### src/rtl/osd_pkg.sv
`default_nettype none
// ============================================================================
//  Module   : osd_pkg
//  Purpose  : Shared types and default constants for the OSD character
//             renderer: RGB888 pixel type, 12-bit coordinate type, default
//             overlay placement/colour and the per-channel blend helper.
//  Revision : 1.0 - initial release
// ============================================================================
package osd_pkg;

  typedef logic [23:0] rgb888_t;
  typedef logic [11:0] coord_t;

  localparam int unsigned OSD_X_DEFAULT     = 64;
  localparam int unsigned OSD_Y_DEFAULT     = 32;
  localparam int unsigned OSD_W_DEFAULT     = 256;
  localparam int unsigned OSD_H_DEFAULT     = 64;
  localparam rgb888_t     OSD_COLOR_DEFAULT = 24'hFFFFFF;

  localparam coord_t COORD_MAX = 12'hFFF;

  // Half-intensity mix of two pixels, channel by channel: (a>>1)+(b>>1).
  // Each term is at most 7F, so the 8-bit sum never overflows.
  function automatic rgb888_t osd_blend(input rgb888_t pix, input rgb888_t col);
    rgb888_t res;
    for (int c = 0; c < 3; c++) begin
      res[c*8 +: 8] = {1'b0, pix[c*8+1 +: 7]} + {1'b0, col[c*8+1 +: 7]};
    end
    return res;
  endfunction

endpackage
`default_nettype wire

### src/rtl/osd_timing_delay.sv
`default_nettype none
// ============================================================================
//  Module   : osd_timing_delay
//  Purpose  : DEPTH-stage shift delay carrying the packed pixel context
//             {hs, vs, de, data, inregion, bitidx} so it lines up with the
//             bitmap word returned by the external ROM.
//  Revision : 1.0 - initial release
// ============================================================================
module osd_timing_delay #(
  parameter int unsigned WIDTH = 8,
  parameter int unsigned DEPTH = 2
) (
  input  logic             clk,
  input  logic             rst,
  input  logic [WIDTH-1:0] din,
  output logic [WIDTH-1:0] dout
);

  logic [WIDTH-1:0] stage_q [DEPTH];
  logic [WIDTH-1:0] stage_d [DEPTH];

  // Each stage takes the value of the stage before it; stage 0 takes the input.
  always_comb begin
    stage_d[0] = din;
    for (int unsigned i = 1; i < DEPTH; i++) begin
      stage_d[i] = stage_q[i-1];
    end
  end

  // Shift register; reset flushes every stage so stale pixels never reappear.
  always_ff @(posedge clk) begin
    if (rst) begin
      for (int unsigned i = 0; i < DEPTH; i++) begin
        stage_q[i] <= '0;
      end
    end else begin
      for (int unsigned i = 0; i < DEPTH; i++) begin
        stage_q[i] <= stage_d[i];
      end
    end
  end

  assign dout = stage_q[DEPTH-1];

endmodule
`default_nettype wire

### src/rtl/osd_char_render.sv
`default_nettype none
// ============================================================================
//  Module   : osd_char_render
//  Purpose  : Overlays a 1-bpp bitmap (read from an external ROM) onto an
//             RGB888 video stream inside a fixed rectangular region.
//             Latency input->output is ROM_LATENCY+2 clocks on every output.
//             Build option OSD_CHAR_RENDER_BLEND_EN: overlay pixels become a
//             50/50 mix of the input and OSD_COLOR instead of replacing it.
//  Revision : 1.0 - initial release
// ============================================================================
module osd_char_render
  import osd_pkg::*;
#(
  parameter int unsigned ADDR_WIDTH  = 10,
  parameter int unsigned DATA_WIDTH  = 32,
  parameter int unsigned ROM_LATENCY = 1,
  parameter int unsigned OSD_X       = OSD_X_DEFAULT,
  parameter int unsigned OSD_Y       = OSD_Y_DEFAULT,
  parameter int unsigned OSD_W       = OSD_W_DEFAULT,
  parameter int unsigned OSD_H       = OSD_H_DEFAULT,
  parameter rgb888_t     OSD_COLOR   = OSD_COLOR_DEFAULT
) (
  input  logic                  clk,
  input  logic                  rst,
  input  logic                  osd_en,
  input  logic                  i_hs,
  input  logic                  i_vs,
  input  logic                  i_de,
  input  logic [23:0]           i_data,
  output logic [ADDR_WIDTH-1:0] rom_addr,
  input  logic [DATA_WIDTH-1:0] rom_rd_data,
  output logic                  o_hs,
  output logic                  o_vs,
  output logic                  o_de,
  output logic [23:0]           o_data
);

  localparam int unsigned BIT_W          = (DATA_WIDTH > 1) ? $clog2(DATA_WIDTH) : 1;
  localparam int unsigned WORDS_PER_LINE = OSD_W / DATA_WIDTH;
  localparam int unsigned PIPE_W         = 3 + 24 + 1 + BIT_W;
  // Context must wait for the address register plus the ROM read.
  localparam int unsigned PIPE_DEPTH     = ROM_LATENCY + 1;

  // Region bounds in 13 bits so OSD_X+OSD_W cannot wrap.
  localparam logic [12:0] X_LO  = 13'(OSD_X);
  localparam logic [12:0] X_HI  = 13'(OSD_X + OSD_W);
  localparam logic [12:0] Y_LO  = 13'(OSD_Y);
  localparam logic [12:0] Y_HI  = 13'(OSD_Y + OSD_H);
  localparam coord_t      X_ORG = coord_t'(OSD_X);
  localparam coord_t      Y_ORG = coord_t'(OSD_Y);
  localparam coord_t      DW_C  = coord_t'(DATA_WIDTH);

  // Front-end state
  coord_t                  x_q, x_d;
  coord_t                  y_q, y_d;
  logic                    vs_prev_q, vs_prev_d;
  logic                    de_prev_q, de_prev_d;
  logic                    active_en_q, active_en_d;
  logic                    frame_valid_q, frame_valid_d;
  logic [ADDR_WIDTH-1:0]   rom_addr_q, rom_addr_d;

  // Front-end combinational helpers
  logic                    vs_rise;
  logic                    de_fall;
  logic                    in_region;
  coord_t                  rel_x;
  coord_t                  rel_y;
  logic [23:0]             addr_wide;
  logic [BIT_W-1:0]        bit_idx;

  // Delayed pixel context
  logic [PIPE_W-1:0]       pipe_in;
  logic [PIPE_W-1:0]       pipe_out;
  logic                    d_hs, d_vs, d_de, d_inregion;
  rgb888_t                 d_data;
  logic [BIT_W-1:0]        d_bit_idx;

  // Output stage
  logic [DATA_WIDTH-1:0]   rom_shifted;
  logic                    pix_on;
  rgb888_t                 overlay_pix;
  logic                    out_hs_q, out_hs_d;
  logic                    out_vs_q, out_vs_d;
  logic                    out_de_q, out_de_d;
  rgb888_t                 out_data_q, out_data_d;

  // Pixel/line counters, frame-boundary enable capture and ROM address.
  always_comb begin
    vs_rise   = i_vs & ~vs_prev_q;
    de_fall   = de_prev_q & ~i_de;
    rel_x     = x_q - X_ORG;
    rel_y     = y_q - Y_ORG;
    in_region = i_de
              && ({1'b0, x_q} >= X_LO) && ({1'b0, x_q} < X_HI)
              && ({1'b0, y_q} >= Y_LO) && ({1'b0, y_q} < Y_HI);
    addr_wide  = 24'(rel_y) * 24'(WORDS_PER_LINE) + 24'(rel_x / DW_C);
    bit_idx    = BIT_W'(rel_x % DW_C);
    rom_addr_d = in_region ? ADDR_WIDTH'(addr_wide) : '0;

    // x holds the index of the current pixel; any blank cycle clears it.
    x_d = '0;
    if (i_de) begin
      x_d = (x_q == COORD_MAX) ? x_q : x_q + 12'd1;
    end

    // Frame start beats a simultaneous end-of-line.
    y_d = y_q;
    if (vs_rise) begin
      y_d = '0;
    end else if (de_fall && (y_q != COORD_MAX)) begin
      y_d = y_q + 12'd1;
    end

    // The enable request is only honoured at a frame boundary.
    active_en_d   = vs_rise ? osd_en : active_en_q;
    frame_valid_d = frame_valid_q | vs_rise;
    vs_prev_d     = i_vs;
    de_prev_d     = i_de;
  end

  assign pipe_in = {i_hs, i_vs, i_de, i_data, in_region, bit_idx};

  osd_timing_delay #(
    .WIDTH (PIPE_W),
    .DEPTH (PIPE_DEPTH)
  ) u_delay (
    .clk  (clk),
    .rst  (rst),
    .din  (pipe_in),
    .dout (pipe_out)
  );

  assign {d_hs, d_vs, d_de, d_data, d_inregion, d_bit_idx} = pipe_out;

  // Select the bitmap bit (MSB = leftmost pixel) and composite the pixel.
  always_comb begin
    rom_shifted = rom_rd_data << d_bit_idx;
    pix_on      = d_inregion & rom_shifted[DATA_WIDTH-1] & active_en_q & frame_valid_q;
`ifdef OSD_CHAR_RENDER_BLEND_EN
    overlay_pix = osd_blend(d_data, OSD_COLOR);
`else
    overlay_pix = OSD_COLOR;
`endif
    out_hs_d   = d_hs;
    out_vs_d   = d_vs;
    out_de_d   = d_de;
    out_data_d = pix_on ? overlay_pix : d_data;
  end

  // All state and output registers; reset returns everything to zero.
  always_ff @(posedge clk) begin
    if (rst) begin
      x_q           <= '0;
      y_q           <= '0;
      vs_prev_q     <= 1'b0;
      de_prev_q     <= 1'b0;
      active_en_q   <= 1'b0;
      frame_valid_q <= 1'b0;
      rom_addr_q    <= '0;
      out_hs_q      <= 1'b0;
      out_vs_q      <= 1'b0;
      out_de_q      <= 1'b0;
      out_data_q    <= '0;
    end else begin
      x_q           <= x_d;
      y_q           <= y_d;
      vs_prev_q     <= vs_prev_d;
      de_prev_q     <= de_prev_d;
      active_en_q   <= active_en_d;
      frame_valid_q <= frame_valid_d;
      rom_addr_q    <= rom_addr_d;
      out_hs_q      <= out_hs_d;
      out_vs_q      <= out_vs_d;
      out_de_q      <= out_de_d;
      out_data_q    <= out_data_d;
    end
  end

  assign rom_addr = rom_addr_q;
  assign o_hs     = out_hs_q;
  assign o_vs     = out_vs_q;
  assign o_de     = out_de_q;
  assign o_data   = out_data_q;

endmodule
`default_nettype wire

### config.mk
export PLATFORM = ihp-sg13g2
export DESIGN_NAME = osd_char_render
export DESIGN_NICKNAME = d
export VERILOG_FILES = /design/src/rtl/osd_pkg.sv /design/src/rtl/osd_timing_delay.sv /design/src/rtl/osd_char_render.sv
export SDC_FILE = /design/constraint.sdc
export NUM_CORES = 1
export LEC_CHECK = 0
export BUFFER_PORTS_ARGS = -buffer_cell sg13g2_buf_2
export CAP_MARGIN = 5
export CORE_ASPECT_RATIO = 0.7
export CORE_MARGIN = 20
export CORE_UTILIZATION = 35
export DETAILED_ROUTE_END_ITERATION = 12
export PLACE_DENSITY = 0.67
export SYNTH_ARGS = -nofsm -noshare
export SYNTH_HDL_FRONTEND = slang
export SYNTH_SLANG_ARGS = --single-unit
### constraint.sdc
create_clock -name clk -period 1.3 [get_ports clk]
set_input_delay 0.065 -clock clk [delete_from_list [all_inputs] [get_ports clk]]
set_output_delay 0.065 -clock clk [all_outputs]
set_load 0.05 [all_outputs]
## Word-level counts from Yosys, hierarchy flattened

Memories as Yosys holds them, arrays and structs flattened.
Index checks and enable logic that the tools add are counted.

- Memories: 1
- Logic and storage cells: 49
- Register bits: 65
- Bits of input ports: 62
- Memory bits (writable): 66

- Shifts and indexed selects: 1
- $add $sub $neg: 5
- Eq/ne operators: 2
- Magnitude comparators: 4
- Muxes and demuxes: 6
- Reductions and logical operators: 8
- Bitwise operators: 11

Memories:

| memory | depth | width | rd ports | clocked after Yosys merged registers in | write ports | line | RTL |
|---|---|---|---|---|---|---|---|
| u_delay.stage_q | 2 | 33 | 2 | 0 | 2 | osd_timing_delay.sv:19 | `logic [WIDTH-1:0] stage_q [DEPTH];` |

Operators with widths:

| operator | number |
|---|---|
| 33-bit 2-to-1 mux | 2 |
| 32-bit by 5-bit left shift with 32-bit output | 1 |
| 12-bit by 1-bit adder with 12-bit output (second input constant) | 2 |
| 24-bit 2-to-1 mux | 1 |
| 12-bit equality test (second input constant) | 1 |
| 12-bit by 6-bit greater-or-equal comparator with 1-bit output (second input constant) | 1 |
| 12-bit by 7-bit greater-or-equal comparator with 1-bit output (second input constant) | 1 |
| 12-bit by 7-bit less-than comparator with 1-bit output (second input constant) | 1 |
| 12-bit by 9-bit less-than comparator with 1-bit output (second input constant) | 1 |
| 12-bit != test (second input constant) | 1 |
| 12-bit by 7-bit subtractor with 12-bit output (second input constant) | 1 |
| 10-bit by 7-bit adder with 10-bit output | 1 |
| 7-bit by 6-bit subtractor with 7-bit output (second input constant) | 1 |
| 2-bit OR reduction | 3 |
| 1-bit AND | 5 |
| 1-bit logical AND | 5 |
| 1-bit 2-to-1 mux | 3 |
| 1-bit NOT | 3 |
| 1-bit OR | 3 |

## Depth between registers and ports, before layout

Gate-level depths: netlist of run 1.

- Depth in word-level cells: 7
- Mapped depth: 8
- Depth with buffers taken out: 6

## Hierarchy

Synthesis of run 1 repeated with hierarchy kept, for this count alone.

- Cells, all modules: 453
- Area total of the unflattened synthesis: 9,950.1 um2

Modules (own cells, without submodules):

| module | times used | cells each | area each (um2) | sequential area each (um2) |
|---|---|---|---|---|
| osd_char_render | 1 | 313 | 5,720.8 | 3,184.3 |
| osd_timing_delay | 1 | 140 | 4,229.4 | 3,233.3 |

## Worst setup path before layout of run 1

OpenSTA, ideal clock, no wires.

- Kind: flip-flop to flip-flop
- Start: memory u_delay.stage_q[0][35] (netlist bit)
- End: register out_data_q[10], in the netlist o_data[10]
- Cell stages (with the launch flop): 9
- Path slack: 0.050 ns
- Arrival time: 1.126 ns
- Period minus slack after synthesis: 1.250 ns
- Path buffers: 3
- Required time: 1.176 ns
- Library setup time: 0.124 ns
- Cell sequence: dfrbpq_1 -> buf_4 -> mux4_1 -> mux4_1 -> mux2_1 -> nand4_1 -> buf_2 -> buf_2 -> o21ai_1

RTL lines:

| element | line | RTL |
|---|---|---|
| from (decl) | osd_timing_delay.sv:19 |  |
| to (signal assigned) | osd_char_render.sv:175 | `out_data_q <= out_data_d;` |
| to (decl) | osd_char_render.sv:85 | `rgb888_t out_data_q, out_data_d;` |

## Final worst setup path of run 1

- Start: register x_q[9]
- End: register rom_addr_q[8], in the netlist rom_addr[8]

- Word-level cells in the longest chain between the ends: 7

Ends and longest elaborated chain:

| element | line | RTL |
|---|---|---|
| from (decl) | osd_char_render.sv:54 | `coord_t x_q, x_d;` |
| from (signal assigned) | osd_char_render.sv:153 | `x_q <= '0;` |
| from (signal assigned) | osd_char_render.sv:165 | `x_q <= x_d;` |
| branches (longest 7 deep; another with 12-bit by 7-bit subtractor with 12-bit output) | - |  |
| to (signal assigned) | osd_char_render.sv:171 | `rom_addr_q <= rom_addr_d;` |
| to (decl) | osd_char_render.sv:60 | `logic [ADDR_WIDTH-1:0] rom_addr_q, rom_addr_d;` |

Parallel ways; which one is timed is not known.
A chain may end at the register's enable or synchronous reset.

==> out/results.tsv, run 1 <==
metric	value	unit
outcome	complete, but fails checks	
violations	fanout limit, setup timing	
synth_top_area_cell	dfrbpq_1	
nets	852	
insertion_delay	0.36	ns
ir_drop	10.18	mV
grt_pass1_wl	26.98	mm
critPathMaxFanout	4	
antenna_found_initial	0	
drive_above_1_share	0.2231	
coreArea	26980	sq um
drv_cap	0	
yosys_register_bits	129	
fin_crit	1.327	ns
synthTopCellsByArea	dfrbpq_1, nor2b_1, mux4_1	
tap_cells	0	
ys_types	33	
synth_sequential_area_ratio	0.6547	
totalWireLength	17.13	mm
rr_worst_depth	6	
grt_use_total	0.05487	
r2r_end	rom_addr[8]$_SDFF_PP0_	
cts-buffers-inserted	49	
htree_num_levels	5	
cp-startpoint	x_q[9]$_SDFFE_PP0N_	
clockRootBuffer	buf_8	
start_kind	register	
clkTransAtPathRegs	0.02	ns
dp_hpwl	12.70	mm
synthMostInstantiatedCell	dfrbpq_1	
slew_headroom	0.9115	
drtIter0Drc	143	
final_max_slew_viol_count	0	
gp_congestion	0.6033	
hold_viol	0	
synth_commonest_cells	dfrbpq_1, nor2b_1, inv_1	
synth_ff_type	dfrbpq_1	
crit_path_end_kind	register	
die_h	178.9	um
stdcell_count	789	
grt-ovfl-total	0	
crit_type	register to register	
ios	99	
fmax	753.6	MHz
via_count	3896	
area_delta_synth_final	42.73	%
rows	36	
r2r_slack	-0.03	ns
drc	0	
post-route-util	0.5107	
rsz0062_at_grt	yes	
cts_tree	done	
clock_path_buffers	3	
syn_area_per_cell	21.31	sq um
drtPass1Iterations	4	
dp_cells	699	
initial_core_util	0.3578	
crit_arrival	1.56	ns
dpl_worst_slack	-0.06395	ns
fp.dieArea	42680	sq um
grt_max_degree	17	
totalPowerFinal	10.95	mW
worst_pin_slew	0.2219	ns
yosysWarnings	1	
crit_path_end	rom_addr[8]$_SDFF_PP0_	
setup_ws	-0.02705	ns
setup_tns	-0.03889	ns
num_antenna_cells	0	
portBuffers	98	
finalSetupViolCount	3	
min_period_over_period	1.021	
grt_pass1_vias	4072	
hold_ws	0.02497	ns
postRouteAntennaNets	0	
power_density	794.6	nW/um^2
fin_worst_skew	0.008373	ns
synth_top_area_share	0.6547	
die_w	238.5	um
fin_area	13780	sq um
avgViaCountPerCell	4.938	
power_leakage	929.7	nW
cts.sinks	129	
synthesis.area	9653	sq um
wl_per_cell	21.71	um
worstPathRequired	1.54	ns
hp-class	input port to register	
drv_fanout	1	
postSynthCellCount	453	
dpl_cell_area	11560	sq um
r2r-start	x_q[9]$_SDFFE_PP0N_	
-- state kept, by name (all words and copies together), names as in the netlist, 10 cells and up --
signal,cells
x_q,12
u_delay.stage_q,66
o_data,24
y_q,12
rom_addr,10
-- cell usage in the layout, fill, tap and decap left out, types with 14 or more instances in the layout --
| cell | n |
|---|---|
| nor2b_1 | 73 |
| buf_1 | 40 |
| dlygate4sd3_1 | 30 |
| a21oi_1 | 14 |
| tiehi | 129 |
| inv_1 | 36 |
| buf_2 | 106 |
| o21ai_1 | 32 |
| dfrbpq_1 | 124 |
| buf_8 | 40 |
| buf_16 | 16 |
| nor2_1 | 32 |
-- what timing repair did --
item                                    4_1_cts  5_1_grt
hold buffers                                 30        0
pin swaps                                     3       13
hold endpoints to repair                     34        0
endpoints found under the setup margin       21       31
gates resized for setup                       8       20
setup buffers                                 4        6
-- per-layer routing --
layer	wire, um	GRT usage	part of all wire	vias to the layer above
Metal1	-	-	-	2158
Metal2	9912	0.1495	0.58	1687
Metal3	6841	0.07824	0.40	51
Metal4	373	0.001162	0.022	0
Metal5	0	0	0	-
-- how the worst min path moves through the flow --
| stage | from | to | slack [ns] | cells after the start |
|---|---|---|---|---|
| 2_1_floorplan | i_data[4] | u_delay.stage_q[0][10]$_SDFF_PP0_ | 0.16 | 1 |
| 3_3_place_gp | i_data[5] | u_delay.stage_q[0][11]$_SDFF_PP0_ | 0.22 | 2 |
| 3_5_place_dp | i_data[7] | u_delay.stage_q[0][13]$_SDFF_PP0_ | 0.22 | 2 |
| 4_1_cts | rst | u_delay.stage_q[0][26]$_SDFF_PP0_ | 0.002 | 3 |
| 5_1_grt | rst | u_delay.stage_q[0][64]$_SDFF_PP0_ | 0.04 | 3 |
| 6_report | rst | u_delay.stage_q[0][62]$_SDFF_PP0_ | 0.02 | 3 |
-- worst max-delay path, stage by stage (launching register included) --
cell and delay (ns):
dfrbpq_2 0.20, or4_1 0.24, mux2_1 0.16, a221oi_1 0.23, a221oi_1 0.15, or3_1 0.16
a21oi_1 0.06
-- cells by family after synthesis --
kind of cell | Yosys count | synth area share
compound gates | 54 | 0.05338
xor+xnor | 22 | 0.03308
buf+inv | 62 | 0.04887
flops | 129 | 0.6547
mux | 14 | 0.04699
other cells | 2 | 0.001504
simple gates | 170 | 0.1615
-- power breakdown --
part | switching (mW) | total [mW] | internal, mW
registers | 0.0204 | 5.52 | 5.50
clock network | 1.42 | 5.06 | 3.64
logic | 0.183 | 0.369 | 0.186
total | 1.62 | 10.9 | 9.32
-- area by class of cell --
cell class              count  area (sq um)
clock buffers              49          1504
clock inverters             1         5.443
fillers                  1471         13200
inverters                  36         197.8
multi-input cells         260          2876
flip-flops and latches    129          6329
tie cells                 130         943.5
repair buffers            184          1921
(Power assumes the default switching activity.)
==> run 2, diff against run 1 <==
--- a/config.mk
+++ b/config.mk
@@ -14,4 +14,5 @@
 export PLACE_DENSITY = 0.67
 export SYNTH_ARGS = -nofsm -noshare
 export SYNTH_HDL_FRONTEND = slang
+export SYNTH_HIERARCHICAL = 1
 export SYNTH_SLANG_ARGS = --single-unit
==> run 2 against run 1 <==
Effect of this change:
- the flow still finishes with violations (fanout limit, setup timing)
- highest routed layer unchanged
- final area up 3.0%
- sequential cell count rose by 2
- via count is the same
- largest power group unchanged
- area after synthesis rose by 3.1%
- clock power up 0.8%
- sequential share of layout area shrank 0.64 points
- utilization is 0.79 points higher
- hold slack better by 0.21 ns
- power grew 1.5%
==> out/results.tsv, run 2 <==
metric	value	unit	change
crit_type	register to register		
grt_pass1_wl	27.51	mm	+2.0%
r2r_slack	-0.06	ns	-0.03 ns
synth_comb_area_leader	simple AND/OR/NAND/NOR gates		
cts.sinks	131		+1.6%
min_path_cells	3		unchanged
drc	0		unchanged
hold_path_end	u_delay/stage_q[0][19]$_SDFF_PP0_		
final_cell_mix	tiehi, dfrbpq_1, buf_2		
antenna_found_initial	0		unchanged
drv_fanout	1		unchanged
crit_arrival	1.60	ns	+0.04 ns
worst_pin_slew	0.2368	ns	+0.01492 ns
synth_top_area_share	0.6450		-0.009735
synth_xor_xnor_area_share	0.03063		-0.002448
synth_sequential_area_ratio	0.6450		-0.009735
setup_ws	-0.06179	ns	-0.03474 ns
fill_cells	1500		+2.0%
coreArea	27370	sq um	+1.5%
ys_types	33		unchanged
dp_hpwl	12.60	mm	-0.75%
dp_cells	706		+1.0%
fin_crit	1.362	ns	+0.03474 ns
clkTransAtPathRegs	0.02	ns	about the same
finalSetupViolCount	24		+21
cts-buffers-inserted	49		unchanged
synth-compound-area-share	0.04686		-0.006516
gp_congestion	0.5558		-7.9%
die_w	241.5	um	+1.3%
via_count	3896		unchanged
min_from	i_data[13]		
drv_cap	0		unchanged
cp_cell_sequence	buf_8 -> mux4_1 -> mux2_1 -> o21ai_1 -> o21ai_1 -> nand4_1 -> buf_4 -> buf_1 -> a21oi_1		
synthMuxAreaShare	0.03811		-0.008882
start_kind	register		
power_density	783.2	nW/um^2	-1.4%
synthTopCellsByArea	dfrbpq_1, nor2b_2, mux4_1		
min_period_over_period	1.048		+0.02672
layout_commonest_cell	tiehi		
cts_tree	done		
violations	fanout limit, setup timing		
yosys_register_bits	131		+1.6%
postRouteAntennaNets	0		unchanged
grt_max_degree	17		unchanged
use_metal2	0.1410		-0.008486
drtPass1Iterations	4		unchanged
htree_num_levels	5		unchanged
rows	36		unchanged
setup_tns	-1.067	ns	-1.028 ns
synth_ff_type	dfrbpq_1		
slowest_delay	0.20	ns	-0.04 ns
r2r-start	u_delay/stage_q[0][35]$_SDFF_PP0_		
syn_area_per_cell	21.97	sq um	+3.1%
worstPathRequired	1.54	ns	about the same
grt_use_total	0.05411		-0.0007608
die_h	181.1	um	+1.2%
grt_pass1_vias	4229		+3.9%
stdcell_count	810		+2.7%
drtIter0Drc	171		+20%
ir_drop	9.713	mV	-4.6%
r2r_end	o_data[0]$_SDFF_PP0_		
busiest_layer	Metal2		
num_antenna_cells	0		unchanged
postSynthCellCount	453		unchanged
totalPowerFinal	11.11	mW	+1.5%
area_delta_synth_final	42.63	%	about the same
power_leakage	929.6	nW	about the same
synth_top_area_cell	dfrbpq_1		
crit_slowest_cell	mux4_1		
metal3_usage	0.08145		+0.003207
slew_headroom	0.9055		-0.005950
synth_commonest_cells	dfrbpq_1, nor2b_2, inv_1		
synth_simple_gate_area_share	0.1732		+0.01176
rsz0062_at_grt	yes		
synthMostInstantiatedCell	dfrbpq_1		
insertion_delay	0.37	ns	about the same
outcome	complete, but fails checks		
ios	99		unchanged
rr_worst_depth	9		+3
critPathMaxFanout	8		+4
crit_path_end_kind	register		
final_max_slew_viol_count	0		unchanged
largest_register_ff_count	66		unchanged
nets	871		+2.2%
drive_above_1_share	0.3037		+0.08064
yosysWarnings	4		+3
grt-ovfl-total	0		unchanged
clockRootBuffer	buf_8		
initial_core_util	0.3636		+0.005749
cpMostUsedCell	o21ai_1		
portBuffers	98		unchanged
synthesis.area	9950	sq um	+3.1%
gr-usage-metal4	0.0003967		-0.0007657
fin_worst_skew	0.02179	ns	+0.01341 ns
avgViaCountPerCell	4.810		-2.6%
fp.dieArea	43730	sq um	+2.5%
hp-class	input port to register		
clock_path_buffers	3		unchanged
hold_viol	0		unchanged
wl_per_cell	21.89	um	+0.82%
totalWireLength	17.73	mm	+3.5%
tap_cells	0		unchanged
top_register	u_delay/stage_q		
fmax	734.3	MHz	-2.6%
-- run 2: cell types whose count changed after synthesis, sizes merged, moves of 5 or more --
cell	previous run	this run
o21ai	32	10
a21oi	16	35
nand2	9	17
and2	9	3
xor2	10	4
xnor2	12	17
-- run 2: cells by family after synthesis --
group / Yosys count
compound gates: 49
xor+xnor: 21
flops: 131
buf+inv: 61
other cells: 3
mux: 11
simple gates: 177
-- run 2: per-stage QoR --
| step | util | instance area (sq um) | hold slack (ns) | worst slack (ns) |
|---|---|---|---|---|
| after floorplan | - | 10890 | 0.1551 | 0.05366 |
| after global placement | 0.4295 | 11760 | 0.2197 | -0.09397 |
| after detailed placement | 0.4295 | 11760 | 0.2201 | -0.1734 |
| after CTS | 0.5109 | 13980 | 0.2076 | -0.05831 |
| after global routing | 0.5186 | 14190 | 0.1850 | -0.2314 |
| final | 0.5186 | 14190 | 0.2344 | -0.06179 |
-- run 2: timing repair --
action                                  in CTS  in global routing
hold buffers                                30                  0
pin swaps                                   17                 23
resized for setup                           19                 33
endpoints found under the setup margin      26                 46
hold endpoints to repair                    33                  0
setup buffers                               14                 11
-- run 2: layout make-up --
class                           instances  area, sq um  share of cell area
Sequential cell                       131         6428              0.4530
Multi-Input combinational cell        258         3041              0.2143
Timing Repair Buffer                  198         2032              0.1432
Clock buffer                           49         1504              0.1060
Tie cell                              132        958.0             0.06750
Inverter                               39        212.3             0.01496
Clock inverter                          3        16.33            0.001151
-- run 2: critical path, delay by kind of cell (launching register included) --
kind | cells | cell delay [ns]
flops | 1 | 0.17
compound gates | 3 | 0.26
simple gates | 1 | 0.16
buf+inv | 3 | 0.32
mux | 2 | 0.31
-- run 2: worst max path at each step --
| stage | start | end | slack (ns) | cells past startpoint |
|---|---|---|---|---|
| after floorplan | x_q[8]$_SDFFE_PP0N_ | rom_addr[8]$_SDFF_PP0_ | 0.05 | 8 |
| after global placement | u_delay/stage_q[0][33]$_SDFF_PP0_ | o_data[6]$_SDFF_PP0_ | -0.09 | 9 |
| after detailed placement | u_delay/stage_q[0][33]$_SDFF_PP0_ | o_data[17]$_SDFF_PP0_ | -0.17 | 9 |
| after CTS | u_delay/stage_q[0][35]$_SDFF_PP0_ | o_data[19]$_SDFF_PP0_ | -0.06 | 9 |
| after global routing | u_delay/stage_q[0][35]$_SDFF_PP0_ | o_data[19]$_SDFF_PP0_ | -0.23 | 9 |
| final | u_delay/stage_q[0][35]$_SDFF_PP0_ | o_data[0]$_SDFF_PP0_ | -0.06 | 9 |
-- run 2: report_power, final --
| part | internal [mW] | total [mW] | switching (mW) |
|---|---|---|---|
| Clock | 3.65 | 5.10 | 1.45 |
| Sequential | 5.58 | 5.60 | 0.0210 |
| Combinational | 0.212 | 0.410 | 0.199 |
-- run 2: metal layers --
metal   routed length (um)  up-vias
Metal3                6919       51
Metal5                   0        -
Metal2               10570     1676
Metal4                 237        0
Metal1                   -     2169
==> run 3, diff against run 2 <==
==> constraint.sdc (replaced) <==
create_clock -name clk -period 1.3 [get_ports clk]
set_input_delay 0.13 -clock clk [delete_from_list [all_inputs] [get_ports clk]]
set_output_delay 0.13 -clock clk [all_outputs]
set_load 0.05 [all_outputs]
==> run 3 against run 2 <==
Effect of this change:
- the run ends with fanout limit unresolved
- critical path type unchanged
- clock power is essentially flat
- worst setup slack gained 0.062 ns
- final cell count shrank 1.4%
- maximum frequency grew 4.8%
- largest cell class unchanged
==> out/results.tsv, run 3 (synthesis results as in run 2) <==
metric	value	unit	change
critPathMaxFanout	5		-3
wl_per_cell	21.60	um	-1.3%
wl_metal4	137	um	-42%
coreArea	27370	sq um	unchanged
rows	36		unchanged
power_density	792.5	nW/um^2	+1.2%
drv_fanout	1		unchanged
cts_tree	done		
nets	860		-1.3%
final_cell_mix	tiehi, dfrbpq_1, buf_2		
drive_above_1_share	0.2891		-0.01459
rr_worst_depth	8		-1
crit_arrival	1.53	ns	-0.07 ns
ios	99		unchanged
violations	fanout limit		
insertion_delay	0.36	ns	about the same
fin_worst_skew	0.006463	ns	-0.01532 ns
totalWireLength	17.26	mm	-2.6%
grt_pass1_wl	26.45	mm	-3.8%
antenna_found_initial	0		unchanged
cts.sinks	131		unchanged
via_count	3813		-2.1%
multi_input_area	2972	sq um	-2.3%
num_antenna_cells	0		unchanged
min_period_over_period	0.9995		-0.04803
postRouteAntennaNets	0		unchanged
fill_cells	1473		-1.8%
die_w	241.5	um	unchanged
slew_headroom	0.9048		about the same
drtIter0Drc	168		-1.8%
grt_pass1_vias	4102		-3.0%
start_kind	register		
worstPathRequired	1.53	ns	about the same
fp.dieArea	43730	sq um	unchanged
crit_type	register to register		
drtPass1Iterations	4		unchanged
post-route-util	0.5116		-0.006961
drc	0		unchanged
grt_max_degree	17		unchanged
grt-ovfl-total	0		unchanged
clock_path_buffers	3		unchanged
outcome	complete, but fails checks		
tap_cells	0		unchanged
gp_congestion	0.5543		-0.27%
crit_path_end_kind	register		
top_register	u_delay/stage_q		
final_max_slew_viol_count	0		unchanged
largest_register_ff_count	66		unchanged
grt_use_total	0.05207		-0.002038
drt-metal2-wl	10.14	mm	-4.1%
clkTransAtPathRegs	0.02	ns	about the same
layout_commonest_cell	tiehi		
ir_drop	18.39	mV	+89%
initial_core_util	0.3636		unchanged
die_h	181.1	um	unchanged
worst_pin_slew	0.2388	ns	+0.001962 ns
rsz0062_at_grt	yes		
clockRootBuffer	buf_8		
area_delta_synth_final	40.72	%	
fmax	769.6	MHz	+4.8%
portBuffers	98		unchanged
dp_hpwl	12.31	mm	-2.4%
finalSetupViolCount	0		-100%
hp-class	input port to register		
htree_num_levels	5		unchanged
min_path_cells	3		unchanged
hold_viol	0		unchanged
regArea	6428	sq um	unchanged
dr_wl_metal3	6.981	mm	+0.90%
avgViaCountPerCell	4.772		-0.78%
drv_cap	0		unchanged
cts-buffers-inserted	49		unchanged
fin_crit	1.299	ns	-0.06244 ns
power_leakage	944.8	nW	+1.6%
totalPowerFinal	11.10	mW	-0.16%
[run 3: changes by cell type in the layout (fill, tap and decap cells not counted), sizes merged]
cell and delta:
buf -8, dlygate4sd3 -3
[run 3: cell type report]
cell class	count	share of cell area
timing repair buffer	187	0.1365
inverter	39	0.01516
clock inverter	3	0.001166
clock buffer	49	0.1074
sequential	131	0.4591
multi-input combinational	258	0.2123
tie	132	0.06842
[run 3: per-stage QoR]
stage | hold WS [ns] | TNS, ns | instance area, sq um | setup slack, ns | instances
2_1_floorplan | 0.2201 | 0 | 10890 | 0.05366 | 582
3_3_place_gp | 0.2496 | -1.216 | 11750 | -0.06494 | 705
3_5_place_dp | 0.2508 | -1.882 | 11750 | -0.1028 | 705
4_1_cts | 0.03702 | -0.04954 | 13850 | -0.01127 | 792
5_1_grt | 0.03487 | -2.082 | 14000 | -0.1083 | 799
6_report | 0.06191 | 0 | 14000 | 0.0006587 | 799
[run 3: what timing repair did]
item / CTS / global route
hold endpoints to repair: 29 / 0
hold buffers: 27 / 0
pin swaps: 7 / 17
setup buffers: 8 / 7
endpoints found under the setup margin: 31 / 37
cloned: 0 / 0
resized for setup: 15 / 18
[run 3: per-layer routing]
metal   global-route usage  part of all wire  vias up
Metal5                   0                 0        -
Metal4                   0            0.0079        0
Metal3             0.07949              0.40       43
Metal2              0.1347              0.59     1629
Metal1                   -                 -     2141
[run 3: where the power goes]
group	internal [mW]	total (mW)	switching, mW
clock	3.64	5.09	1.45
sequential	5.58	5.60	0.0227
combinational	0.204	0.399	0.195
total	9.43	11.1	1.67
[run 3: critical path: stages (launching register included)]
cell and delay, ns:
dfrbpq_2 0.25, mux4_1 0.27, mux4_1 0.20, nand2_1 0.04
o21ai_1 0.06, nand4_1 0.06, buf_4 0.13, buf_2 0.10
a21oi_1 0.06
[run 3: path summary, 6_finish.rpt]
path	from	end	slack (ns)
worst max-delay path	u_delay/stage_q[0][33]$_SDFF_PP0_	o_data[0]$_SDFF_PP0_	0.0007
worst min-delay path	osd_en	active_en_q$_SDFFE_PP0P_	0.06
worst max register to register	u_delay/stage_q[0][33]$_SDFF_PP0_	o_data[0]$_SDFF_PP0_	0.0007
worst min register to register	u_delay/stage_q[0][32]$_SDFF_PP0_	u_delay/stage_q[0][65]$_SDFF_PP0_	0.26
